===== src/rtl/regfile_write_arbiter_if.sv =====
// Handshake bundle between the two regfile write requesters, the write-port
// arbiter and the regfile write port 3.
`timescale 1ns/1ps
interface regfile_write_arbiter_if #(
   parameter int ADDR_W = 5,
   parameter int DATA_W = 32
);
   logic              req0_valid_i;
   logic [ADDR_W-1:0] req0_addr_i;
   logic [DATA_W-1:0] req0_data_i;
   logic              req0_ready_o;
   logic              req1_valid_i;
   logic [ADDR_W-1:0] req1_addr_i;
   logic [DATA_W-1:0] req1_data_i;
   logic              req1_ready_o;
   logic              clear_req_i;
   logic [ADDR_W-1:0] rf_addr_3_o;
   logic [DATA_W-1:0] rf_write_data_3_o;
   logic              rf_write_enable_o;
   logic              busy_o;

   modport master (
      output req0_valid_i, req0_addr_i, req0_data_i,
      output req1_valid_i, req1_addr_i, req1_data_i,
      output clear_req_i,
      input  req0_ready_o, req1_ready_o,
      input  rf_addr_3_o, rf_write_data_3_o, rf_write_enable_o, busy_o
   );

   modport slave (
      input  req0_valid_i, req0_addr_i, req0_data_i,
      input  req1_valid_i, req1_addr_i, req1_data_i,
      input  clear_req_i,
      output req0_ready_o, req1_ready_o,
      output rf_addr_3_o, rf_write_data_3_o, rf_write_enable_o, busy_o
   );
endinterface


===== src/rtl/regfile_write_arbiter.sv =====
// Round-robin arbiter for the regfile write port 3; drops writes to $0.
// Define REGFILE_CLEAR_SWEEP_EN to build the zero-clear sweep of $1..$NUM_REGS-1.
`timescale 1ns/1ps
module regfile_write_arbiter #(
   parameter int NUM_REGS = 32,
   parameter int ADDR_W   = 5,
   parameter int DATA_W   = 32
) (
   input  logic                    clk,
   input  logic                    reset_n_i,
   regfile_write_arbiter_if.slave  bus
);

   typedef enum logic {ST_RUN = 1'b0, ST_CLEAR = 1'b1} state_t;

`ifdef REGFILE_CLEAR_SWEEP_EN
   localparam state_t            RESET_STATE = ST_CLEAR;
   localparam logic [ADDR_W-1:0] LAST_IDX    = ADDR_W'(NUM_REGS - 1);
   logic [ADDR_W-1:0] idx_r;
   logic [ADDR_W-1:0] idx_nx_s;
   logic              clear_s;
   assign clear_s = bus.clear_req_i;
`else
   localparam state_t RESET_STATE = ST_RUN;
   logic              clear_s;
   assign clear_s = 1'b0;
`endif

   state_t state_r;
   state_t state_nx_s;
   logic   rr_r;
   logic   rr_nx_s;
   logic   both_s;
   logic   grant0_s;
   logic   grant1_s;

   // rr_r = 1 favours req1 when both requesters contend.
   assign both_s   = bus.req0_valid_i & bus.req1_valid_i;
   assign grant0_s = bus.req0_valid_i & (~bus.req1_valid_i | ~rr_r);
   assign grant1_s = bus.req1_valid_i & (~bus.req0_valid_i | rr_r);

   // Next-state and port outputs; everything is held low while in reset.
   always_comb begin
      state_nx_s             = state_r;
      rr_nx_s                = rr_r;
`ifdef REGFILE_CLEAR_SWEEP_EN
      idx_nx_s               = idx_r;
`endif
      bus.req0_ready_o       = 1'b0;
      bus.req1_ready_o       = 1'b0;
      bus.rf_addr_3_o        = {ADDR_W{1'b0}};
      bus.rf_write_data_3_o  = {DATA_W{1'b0}};
      bus.rf_write_enable_o  = 1'b0;
      bus.busy_o             = 1'b0;
      if (!reset_n_i) begin
         state_nx_s = RESET_STATE;
         rr_nx_s    = 1'b0;
      end else begin
         case (state_r)
`ifdef REGFILE_CLEAR_SWEEP_EN
            ST_CLEAR: begin
               bus.rf_write_enable_o = 1'b1;
               bus.rf_addr_3_o       = idx_r;
               bus.busy_o            = 1'b1;
               if (idx_r == LAST_IDX) begin
                  state_nx_s = ST_RUN;
                  idx_nx_s   = ADDR_W'(1);
               end else begin
                  idx_nx_s   = idx_r + ADDR_W'(1);
               end
            end
`endif
            ST_RUN: begin
               if (clear_s) begin
                  state_nx_s = ST_CLEAR;
`ifdef REGFILE_CLEAR_SWEEP_EN
                  idx_nx_s   = ADDR_W'(1);
`endif
               end else if (grant0_s) begin
                  bus.req0_ready_o      = 1'b1;
                  bus.rf_addr_3_o       = bus.req0_addr_i;
                  bus.rf_write_data_3_o = bus.req0_data_i;
                  bus.rf_write_enable_o = (bus.req0_addr_i != {ADDR_W{1'b0}});
               end else if (grant1_s) begin
                  bus.req1_ready_o      = 1'b1;
                  bus.rf_addr_3_o       = bus.req1_addr_i;
                  bus.rf_write_data_3_o = bus.req1_data_i;
                  bus.rf_write_enable_o = (bus.req1_addr_i != {ADDR_W{1'b0}});
               end else begin
                  bus.rf_write_enable_o = 1'b0;
               end
               // Pointer moves to the loser only on real contention.
               if (both_s && !clear_s) begin
                  rr_nx_s = grant0_s;
               end else begin
                  rr_nx_s = rr_r;
               end
            end
            default: begin
               state_nx_s = RESET_STATE;
            end
         endcase
      end
   end

   // State, sweep index and round-robin pointer registers.
   always_ff @(posedge clk or negedge reset_n_i) begin
      if (!reset_n_i) begin
         state_r <= RESET_STATE;
         rr_r    <= 1'b0;
`ifdef REGFILE_CLEAR_SWEEP_EN
         idx_r   <= ADDR_W'(1);
`endif
      end else begin
         state_r <= state_nx_s;
         rr_r    <= rr_nx_s;
`ifdef REGFILE_CLEAR_SWEEP_EN
         idx_r   <= idx_nx_s;
`endif
      end
   end

endmodule


===== src/flat_wrapper.sv =====
// flat-port wrapper written by rule: the top's interface ports become plain ports
module regfile_write_arbiter_flat 
#(
   parameter int NUM_REGS = 32,
   parameter int ADDR_W   = 5,
   parameter int DATA_W   = 32
)
  (clk, reset_n_i, bus_req0_valid_i, bus_req0_addr_i, bus_req0_data_i, bus_req1_valid_i, bus_req1_addr_i, bus_req1_data_i, bus_clear_req_i, bus_req0_ready_o, bus_req1_ready_o, bus_rf_addr_3_o, bus_rf_write_data_3_o, bus_rf_write_enable_o, bus_busy_o);
  regfile_write_arbiter_if #(.ADDR_W(ADDR_W), .DATA_W(DATA_W)) bus_i ();
  input  logic clk;
  input  logic reset_n_i;
  input wire logic [$bits(bus_i.req0_valid_i)-1:0] bus_req0_valid_i;
  input wire logic [$bits(bus_i.req0_addr_i)-1:0] bus_req0_addr_i;
  input wire logic [$bits(bus_i.req0_data_i)-1:0] bus_req0_data_i;
  input wire logic [$bits(bus_i.req1_valid_i)-1:0] bus_req1_valid_i;
  input wire logic [$bits(bus_i.req1_addr_i)-1:0] bus_req1_addr_i;
  input wire logic [$bits(bus_i.req1_data_i)-1:0] bus_req1_data_i;
  input wire logic [$bits(bus_i.clear_req_i)-1:0] bus_clear_req_i;
  output wire logic [$bits(bus_i.req0_ready_o)-1:0] bus_req0_ready_o;
  output wire logic [$bits(bus_i.req1_ready_o)-1:0] bus_req1_ready_o;
  output wire logic [$bits(bus_i.rf_addr_3_o)-1:0] bus_rf_addr_3_o;
  output wire logic [$bits(bus_i.rf_write_data_3_o)-1:0] bus_rf_write_data_3_o;
  output wire logic [$bits(bus_i.rf_write_enable_o)-1:0] bus_rf_write_enable_o;
  output wire logic [$bits(bus_i.busy_o)-1:0] bus_busy_o;
  assign bus_i.req0_valid_i = bus_req0_valid_i;
  assign bus_i.req0_addr_i = bus_req0_addr_i;
  assign bus_i.req0_data_i = bus_req0_data_i;
  assign bus_i.req1_valid_i = bus_req1_valid_i;
  assign bus_i.req1_addr_i = bus_req1_addr_i;
  assign bus_i.req1_data_i = bus_req1_data_i;
  assign bus_i.clear_req_i = bus_clear_req_i;
  assign bus_req0_ready_o = bus_i.req0_ready_o;
  assign bus_req1_ready_o = bus_i.req1_ready_o;
  assign bus_rf_addr_3_o = bus_i.rf_addr_3_o;
  assign bus_rf_write_data_3_o = bus_i.rf_write_data_3_o;
  assign bus_rf_write_enable_o = bus_i.rf_write_enable_o;
  assign bus_busy_o = bus_i.busy_o;
  regfile_write_arbiter #(.NUM_REGS(NUM_REGS), .ADDR_W(ADDR_W), .DATA_W(DATA_W)) u_core (.clk(clk), .reset_n_i(reset_n_i), .bus(bus_i));
endmodule

===== config.mk =====
export PLATFORM = asap7
export DESIGN_NAME = regfile_write_arbiter_flat
export DESIGN_NICKNAME = d
export VERILOG_FILES = /design/src/rtl/regfile_write_arbiter_if.sv /design/src/rtl/regfile_write_arbiter.sv /design/src/flat_wrapper.sv
export SDC_FILE = /design/constraint.sdc
export NUM_CORES = 1
export LEC_CHECK = 0
export BUFFER_PORTS_ARGS = -buffer_cell BUFx4_ASAP7_75t_R
export CAP_MARGIN = 0
export CELL_PAD_IN_SITES_DETAIL_PLACEMENT = 1
export CELL_PAD_IN_SITES_GLOBAL_PLACEMENT = 2
export CORE_MARGIN = 1
export CORE_UTILIZATION = 12
export CORNER = BC
export CTS_BUF_LIST = BUFx4_ASAP7_75t_R BUFx8_ASAP7_75t_R BUFx16f_ASAP7_75t_R
export CTS_CLUSTER_SIZE = 40
export DETAILED_ROUTE_END_ITERATION = 16
export PLACE_DENSITY = 0.93
export REMOVE_ABC_BUFFERS = 1
export SYNTH_ARGS = -nofsm -noshare
export SYNTH_HDL_FRONTEND = slang
export SYNTH_SLANG_ARGS = --single-unit

===== constraint.sdc =====
# times in ps, capacitances in fF
create_clock -name clk -period 255 [get_ports clk]
set_input_delay 12.75 -clock clk [delete_from_list [all_inputs] [get_ports clk]]
set_output_delay 12.75 -clock clk [all_outputs]
set_load 5 [all_outputs]

# Yosys cells after proc, flatten, opt, wreduce, memory -nomap -nowiden
# Index checks and enable logic that the tools add are counted.
# word_totals
regBits	1
wordCells	28
# op_classes
eq_ne	1
n_mux	16
n_bitwise	8
n_reduce_logical	2
# op_table
op	n
2-to-1 mux 32 bit	3
2-to-1 mux 5 bit	3
2-to-1 mux 1 bit	10
nonzero test 5 bit	2
AND 1 bit	3
NOT 1 bit	3
inequality test 2 x 1 -> 1 bit, second input constant	1
OR 1 bit	2

# Depth between registers and ports, before layout
# Gate-level depths: netlist (run 1).
# logic_depth
depth_word	6
depth_mapped	5
ltp_nobuf	3

# Least setup slack after synthesis (run 1)
# No wires, ideal clock.
# synth_path
path_kind	reg2out
startpoint	register u_core.rr_r
endpoint	output port bus_rf_write_data_3_o[22]
t_arrival_ps	140.6
t_required_ps	242.2
path_slack_ps	101.6
path_stages_with_launch	5
cell_sequence	DFFASRHQNx1 -> NAND2x1 -> AND3x2 -> BUFx3 -> AO22x1
# synth_between
elab_chain_cells	5
elab_cells_between_ends	8
# synth_rtl
element	line	source
start: declaration	regfile_write_arbiter.sv:31	logic rr_r;
start signal: assignment	regfile_write_arbiter.sv:116	rr_r <= rr_nx_s;
OR 1 bit / NOT 1 bit (equally long branches)	regfile_write_arbiter.sv:40, regfile_write_arbiter.sv:39	
AND 1 bit / OR 1 bit (equally long branches)	regfile_write_arbiter.sv:40, regfile_write_arbiter.sv:39	
2-to-1 mux 32 bit / AND 1 bit (equally long branches)	regfile_write_arbiter.sv:84, regfile_write_arbiter.sv:39	
2-to-1 mux 32 bit *	regfile_write_arbiter.sv:79	end else if (grant0_s) begin
2-to-1 mux 32 bit *	regfile_write_arbiter.sv:55	if (!reset_n_i) begin
end: declaration	flat_wrapper.sv:22	output wire logic [$bits(bus_i.rf_write_data_3_o)-1:0] bus_rf_write_data_3_o;
# Mark *: on every way between the ends. The rest lies on a longest branch, timed or not.

# Final worst setup path (run 1)
# layout_path
startpoint	register u_core.rr_r
endpoint	output port bus_rf_write_data_3_o[24]
# Same word-level chain as after synthesis.

==> impl_metrics.env, run 1 <==
export IMPL_status="complete, no violations"
export IMPL_grt_pass1_wl_um=661
export IMPL_finalClockSkew_ps=0
export IMPL_wl_m2_um=135
export IMPL_layout_commonest_cell="BUFx4"
export IMPL_track_usage=0.0500
export IMPL_ioPinCount=120
export IMPL_drt_drc_violations_left=0
export IMPL_yosys_warnings=1
export IMPL_wirelength_um=428
export IMPL_initial_core_util=0.124
export IMPL_r2r_cells=2
export IMPL_grt_start_max_net_pins=40
export IMPL_synth_top_area_cell="AO22x1"
export IMPL_ys_top_cells_by_area="AO22x1, AO22x2, BUFx12f"
export IMPL_core_um2=62.2
export IMPL_crit_required_ps=242
export IMPL_ys_ff_latch=1
export IMPL_slowest_delay_ps=54
export IMPL_r2r_start="u_core.rr_r"
export IMPL_layout_common_cells="BUFx4, AO22x1, AO22x2, OR5x1"
export IMPL_cp_end_kind="primary output"
export IMPL_hold_viol=0
export IMPL_die_width_um=10.0
export IMPL_cts_setup_buffers=0
export IMPL_crit_chain="NAND2x1 -> AND3x2 -> AO22x1 -> BUFx4"
export IMPL_syn_inst=59
export IMPL_hp_class="input port to asynchronous set/reset pin"
export IMPL_vias=1218
export IMPL_cts_hold_buf=0
export IMPL_multiInputGateArea_um2=5.99
export IMPL_top_register="u_core.rr_r"
export IMPL_worstPathArrival_ps=179
export IMPL_drtIter0Drc=21
export IMPL_seq_area_um2=0.379
export IMPL_synth_distinct_cells=17
export IMPL_vias_per_cell=5.41
export IMPL_internal_power_uw=77.1
export IMPL_finalMaxSlewViolations=0
export IMPL_cts_resized=0
export IMPL_wl_m3_um=168
export IMPL_place_hpwl_um=380
export IMPL_drtPass1Iterations=2
export IMPL_area_growth_synth_to_final_pct=161
export IMPL_switching_share=0.394
export IMPL_antenna_left=0
export IMPL_p_leak_nw=12.0
export IMPL_synth_seq_area_share=0.0491
export IMPL_fin_crit_sh=0.750
export IMPL_grt_pass1_vias=1358
export IMPL_clk_latency_ps=0.04
export IMPL_clock_fmax_ghz=5.23
export IMPL_syn_area_um2=7.71
export IMPL_largest_register_ffs=1
export IMPL_place_congestion=0.506
export IMPL_reg_top3="u_core.rr_r (1)"
export IMPL_pwr_share_comb=0.960
export IMPL_portBuffers=117
export IMPL_tightest_slew_ps=87.8
export IMPL_r2r_end="u_core.rr_r"
export IMPL_rsz0062_at_grt="no"
export IMPL_rows=29
export IMPL_top_layer_used="M5"
export IMPL_cellPowerDensity_nw_per_um2=6310
export IMPL_start_kind="register"
export IMPL_clkSlewWorstSetupHoldPaths_ps=0.1
export IMPL_worstPathMaxFanout=39
export IMPL_yosysTopAreaCellShare=0.459
export IMPL_slowest_stage="AND3x2"
export IMPL_ir_drop_uv=503
export IMPL_diodes=0
export IMPL_fin_tns_setup_ps=0
export IMPL_fp_dieH_um=10.0
export IMPL_drv_cap=0
export IMPL_wl_m4_um=62
export IMPL_seqPwrFrac=0.040
export IMPL_fin_nets=248
export IMPL_setup_viol=0
export IMPL_drive_above_1_share=0.784
export IMPL_period_needed_ps=191
export IMPL_fin_area_um2=20.1
export IMPL_switchingPower_uw=50.1
export IMPL_critPathKind="register to primary output"
export IMPL_syn_avg_cell_area_um2=0.131
export IMPL_r2r_setup_slack_ps=154
export IMPL_die_area_um2=100
export IMPL_wl_per_cell_um=1.90
export IMPL_clkPwrFrac=0
export IMPL_fillers=379
export IMPL_placed_area_um2=20.1
export IMPL_grt_overflow=0
export IMPL_slew_headroom=0.725
metrics by stage:
stage,hold WS [ps],instances,util,setup WS (ps),total power [mW]
5_1_grt,10.5,225,0.324,56.7,0.131
6_report,10.3,225,0.324,63.7,0.127
3_5_place_dp,10.4,225,0.324,64.5,0.128
2_1_floorplan,-4.15,50,-,83.8,0.0534
3_3_place_gp,10.3,225,0.324,65.9,0.128
4_1_cts,10.4,225,0.324,64.4,0.129
critical path: cells and delay by family (launching register included):
kind	cells	cell delay, ps
simple gates	2	69
flops	1	49
compound gates	1	31
buf+inv	1	22
per-layer routing:
layer	up-vias	GRT usage
M1	467	-
M2	560	0.0906
M3	127	0.0921
M4	64	0.0314
M5	0	0.0336
M6	0	0
M7	-	0
how the worst max path moves through the flow:
stage,from,end,slack [ps],depth (start not counted)
floorplan,u_core.rr_r,bus_rf_addr_3_o[0],84,3
global placement,u_core.rr_r,bus_rf_write_data_3_o[12],66,4
detailed placement,u_core.rr_r,bus_rf_write_data_3_o[8],65,4
CTS,u_core.rr_r,bus_rf_write_data_3_o[8],64,4
global route,u_core.rr_r,bus_rf_write_data_3_o[24],57,4
finish,u_core.rr_r,bus_rf_write_data_3_o[24],64,4
logic make-up (layout without fill, tap and decap cells):
group / after synthesis / after routing / synth area share
simple gates: 5 / 5 / 0.0662
compound gates: 41 / 41 / 0.711
buf+inv: 10 / 118 / 0.163
other cells: 2 / 2 / 0.0113
flops: 1 / 1 / 0.0491
power groups by stage:
stage,sequential (mW),combinational [mW],clock (mW)
floorplan,0.00497,0.0484,0
global placement,0.00501,0.123,0
detailed placement,0.00503,0.123,0
CTS,0.00503,0.124,0
global route,0.00509,0.126,0
finish,0.00505,0.122,0
area by class of cell:
type                            instances  share of cell area
Multi-Input combinational cell         46               0.298
Timing Repair Buffer                  117               0.593
Sequential cell                         1              0.0188
Tap cell                               58              0.0840
Tie cell                                2             0.00434
Inverter                                1             0.00217
cell usage after synthesis (all sizes together):
master	number
DFFASRHQN	1
AND3	2
INV	1
AO22	38
OA21	1
OA211	1
OR5	2
NAND2	1
AOI21	1
TIELO	1
TIEHI	1
BUF	9
Power figures use the tool's default switching activity.
==> run 2: changes to the inputs <==
Settings changed: CORE_UTILIZATION 12 to 11, PLACE_DENSITY 0.93 to 0.87.
Clock period 255 ps to 200 ps, I/O delays scaled along.
==> impl_metrics.env, run 2 (same netlist as run 1, synthesis figures left out) <==
export IMPL_layout_setup_ws_ps=27.8
export IMPL_ioPinCount=120
export IMPL_finalClockSkew_ps=0
export IMPL_setup_viol=0
export IMPL_antenna_left=0
export IMPL_cts_resized=0
export IMPL_grt_overflow=0
export IMPL_layout_common_cells="BUFx4, AO22x1, AO22x2, BUFx6f, OR5x1"
export IMPL_clk_latency_ps=0.04
export IMPL_diodes=0
export IMPL_vias_per_cell=5.17
export IMPL_drtPass1Iterations=3
export IMPL_rows=30
export IMPL_grt_pass1_wl_um=717
export IMPL_status="complete, no violations"
export IMPL_tightest_slew_ps=34.3
export IMPL_worstPathArrival_ps=162
export IMPL_top_register="u_core.rr_r"
export IMPL_reg_top3="u_core.rr_r (1)"
export IMPL_r2r_setup_slack_ps=100
export IMPL_clock_fmax_ghz=5.81
export IMPL_wl_per_cell_um=1.95
export IMPL_worstPathMaxFanout=16
export IMPL_initial_core_util=0.115
export IMPL_core_um2=67.4
export IMPL_grt_start_max_net_pins=17
export IMPL_grt_pass1_vias=1330
export IMPL_drtIter0Drc=28
export IMPL_hp_class="input port to asynchronous set/reset pin"
export IMPL_crit_required_ps=190
export IMPL_fin_tns_setup_ps=0
export IMPL_cts_setup_buffers=0
export IMPL_whs_ps=7.60
export IMPL_fillers=403
export IMPL_wl_m2_um=156
export IMPL_seq_area_um2=0.379
export IMPL_wl_m3_um=179
export IMPL_place_hpwl_um=420
export IMPL_hold_viol=0
export IMPL_slew_headroom=0.893
export IMPL_r2r_end="u_core.rr_r"
export IMPL_rsz0062_at_grt="no"
export IMPL_ir_drop_uv=790
export IMPL_period_needed_ps=172
export IMPL_cellPowerDensity_nw_per_um2=7990
export IMPL_finalMaxSlewViolations=0
export IMPL_largest_register_ffs=1
export IMPL_wl_m4_um=61
export IMPL_slowest_stage="DFFASRHQNx1"
export IMPL_layout_commonest_cell="BUFx4"
export IMPL_fin_area_um2=20.8
export IMPL_r2r_cells=2
export IMPL_portBuffers=117
export IMPL_track_usage=0.0509
export IMPL_start_kind="register"
export IMPL_placed_area_um2=20.8
export IMPL_drive_above_1_share=0.789
export IMPL_critPathKind="register to primary output"
export IMPL_area_growth_synth_to_final_pct=169
export IMPL_fin_crit_sh=0.861
export IMPL_p_leak_nw=12.6
export IMPL_multiInputGateArea_um2=5.99
export IMPL_slowest_delay_ps=48
export IMPL_place_ws_ps=26.1
export IMPL_die_area_um2=108
export IMPL_clkSlewWorstSetupHoldPaths_ps=0.1
export IMPL_cp_end_kind="primary output"
export IMPL_drv_cap=0
export IMPL_r2r_start="u_core.rr_r"
export IMPL_vias=1195
export IMPL_fin_nets=252
export IMPL_drt_drc_violations_left=0
export IMPL_wirelength_um=451
export IMPL_place_congestion=0.510
export IMPL_die_width_um=10.4
export IMPL_cts_hold_buf=0
export IMPL_crit_chain="NAND2x1 -> AND3x2 -> BUFx6f -> AO22x1 -> BUFx4"
export IMPL_fp_dieH_um=10.4
run 2: changes by cell type in the layout (fill, tap and decap cells not counted), sizes merged:
cell / delta
BUF: +4
run 2: per-stage QoR:
stage | std cells | utilization | power, mW
6_report | 231 | 0.308 | 0.166
5_1_grt | 231 | 0.308 | 0.172
4_1_cts | 231 | 0.308 | 0.168
3_5_place_dp | 231 | 0.308 | 0.168
3_3_place_gp | 231 | 0.308 | 0.167
2_1_floorplan | 50 | - | 0.0680
run 2: worst max-delay path, delay by kind of cell (launching register included):
family	cells	cell delay, ps
AOI/OAI and AO/OA	1	19
buffers and inverters	2	42
DFF	1	48
and+or+nand+nor	2	49
run 2: worst max-delay path by stage:
stage                     start                       end  slack (ps)
detailed placement  u_core.rr_r  bus_rf_write_data_3_o[2]          26
CTS                 u_core.rr_r  bus_rf_write_data_3_o[2]          26
floorplan           u_core.rr_r        bus_rf_addr_3_o[0]          32
finish              u_core.rr_r  bus_rf_write_data_3_o[2]          28
global placement    u_core.rr_r  bus_rf_write_data_3_o[2]          26
global route        u_core.rr_r  bus_rf_write_data_3_o[2]          20
run 2: layer usage:
layer | part of all wire | global-route usage | vias up
M6 | 0 | 0 | 0
M4 | 0.14 | 0.0305 | 61
M5 | 0.12 | 0.0313 | 0
M1 | - | - | 475
M2 | 0.35 | 0.0988 | 536
M3 | 0.40 | 0.0911 | 123
M7 | 0 | 0 | -
run 2: power breakdown:
group / leakage, nW / switching (mW) / internal (mW)
registers: 0.106 / 0.000698 / 0.00568
logic: 12.5 / 0.0639 / 0.0958
clock network: 0 / 0 / 0
run 2: cell type report:
class                      instances  area share
tie                                2     0.00421
tap                               60      0.0842
timing repair buffer             121       0.603
inverter                           1     0.00211
multi-input combinational         46       0.288
sequential                         1      0.0182
==> run 3: changes to the inputs <==
Settings changed: CAP_MARGIN 0 to 20, MAX_ROUTING_LAYER set to M5.
Clock period 200 ps to 190 ps, I/O delays scaled along.
==> impl_metrics.env, run 3 (same netlist as run 1, synthesis figures left out) <==
export IMPL_start_kind="register"
export IMPL_placed_area_um2=20.7
export IMPL_die_width_um=10.4
export IMPL_reg_top3="u_core.rr_r (1)"
export IMPL_wl_per_cell_um=1.95
export IMPL_finalMaxSlewViolations=0
export IMPL_core_um2=67.4
export IMPL_path_delay_family="flip-flops"
export IMPL_crit_buf_inv=2
export IMPL_fin_crit_sh=0.876
export IMPL_crit_chain="NAND2x1 -> AND3x2 -> BUFx6f -> AO22x1 -> BUFx4"
export IMPL_drv_cap=0
export IMPL_slowest_delay_ps=48
export IMPL_tightest_slew_ps=34.5
export IMPL_grt_pass1_vias=1296
export IMPL_rows=30
export IMPL_diodes=0
export IMPL_clk_latency_ps=0.05
export IMPL_crit_required_ps=181
export IMPL_clkSlewWorstSetupHoldPaths_ps=0.2
export IMPL_grt_start_max_net_pins=32
export IMPL_fin_area_um2=20.7
export IMPL_vias=1206
export IMPL_fp_dieH_um=10.4
export IMPL_grt_overflow=0
export IMPL_slew_headroom=0.892
export IMPL_p_leak_nw=12.5
export IMPL_top_register="u_core.rr_r"
export IMPL_ir_drop_uv=1010
export IMPL_drive_above_1_share=0.789
export IMPL_place_congestion=0.568
export IMPL_setup_viol=0
export IMPL_slowest_stage="DFFASRHQNx1"
export IMPL_grt_pass1_wl_um=686
export IMPL_fillers=382
export IMPL_cellPowerDensity_nw_per_um2=8410
export IMPL_cp_end_kind="primary output"
export IMPL_initial_core_util=0.115
export IMPL_wirelength_um=450
export IMPL_r2r_setup_slack_ps=89
export IMPL_hp_class="input port to asynchronous set/reset pin"
export IMPL_fin_nets=252
export IMPL_finalClockSkew_ps=0
export IMPL_area_growth_synth_to_final_pct=169
export IMPL_die_area_um2=108
export IMPL_track_usage=0.0637
export IMPL_place_hpwl_um=415
export IMPL_drtPass1Iterations=3
export IMPL_rsz0062_at_grt="no"
export IMPL_fin_tns_setup_ps=0
export IMPL_largest_register_ffs=1
export IMPL_worstPathArrival_ps=157
export IMPL_cts_setup_buffers=0
export IMPL_critPathKind="register to primary output"
export IMPL_cts_resized=0
export IMPL_hold_viol=0
export IMPL_status="complete, no violations"
export IMPL_drt_drc_violations_left=0
export IMPL_vias_per_cell=5.22
export IMPL_layout_common_cells="BUFx4, AO22x1, AO22x2, BUFx6f, OR5x1"
export IMPL_drtIter0Drc=31
export IMPL_clock_fmax_ghz=6.01
export IMPL_portBuffers=117
export IMPL_ioPinCount=120
export IMPL_antenna_left=0
export IMPL_cts_hold_buf=0
export IMPL_period_needed_ps=167
export IMPL_layout_commonest_cell="BUFx4"
export IMPL_worstPathMaxFanout=31
-- run 3: cell count changes in the layout (fill, tap and decap cells not counted) --
cell	change
BUFx3	+1
BUFx6f	-1
-- run 3: cell type report --
class,instances,area [um^2],area share
Multi-Input combinational cell,46,5.99,0.289
Timing Repair Buffer,121,12.5,0.602
Inverter,1,0.0437,0.00211
Tap cell,60,1.75,0.0844
Tie cell,2,0.0875,0.00422
Sequential cell,1,0.379,0.0183
-- run 3: per-stage QoR --
step                      hold slack, ps  setup WS, ps   util  cells  total power, mW
after floorplan                    -7.40          22.1      -     50           0.0716
after global placement              7.09          23.9  0.308    231            0.176
after detailed placement            7.16          24.6  0.308    231            0.176
after CTS                           7.16          24.2  0.308    231            0.177
after global routing                7.33          16.3  0.308    231            0.180
final                               7.08          23.5  0.308    231            0.174
-- run 3: path summary, 6_finish.rpt --
| kind | from | endpoint | depth (start not counted) |
|---|---|---|---|
| min in group clk | reset_n_i | u_core.rr_r | 2 |
| max in group asynchronous | reset_n_i | u_core.rr_r | 1 |
| hold / removal | reset_n_i | u_core.rr_r | 1 |
| setup / recovery | u_core.rr_r | bus_rf_write_data_3_o[2] | 5 |
| setup reg to reg | u_core.rr_r | u_core.rr_r | 2 |
| hold reg to reg | u_core.rr_r | u_core.rr_r | 2 |
-- run 3: power breakdown --
group	leakage (nW)	total, mW	switching (mW)	internal (mW)
clock	0	0	0	0
combinational	12.4	0.168	0.0672	0.100
sequential	0.106	0.00673	0.000747	0.00598
-- run 3: per-layer routing --
| metal | vias up | share of wire | routed length, um | GRT usage |
|---|---|---|---|---|
| M3 | 129 | 0.40 | 180 | 0.0862 |
| M2 | 537 | 0.35 | 159 | 0.0961 |
| M1 | 475 | - | - | - |
| M5 | 0 | 0.12 | 54 | 0.0321 |
| M4 | 65 | 0.12 | 55 | 0.0286 |
| M7 | - | 0 | 0 | - |
| M6 | 0 | 0 | 0 | - |
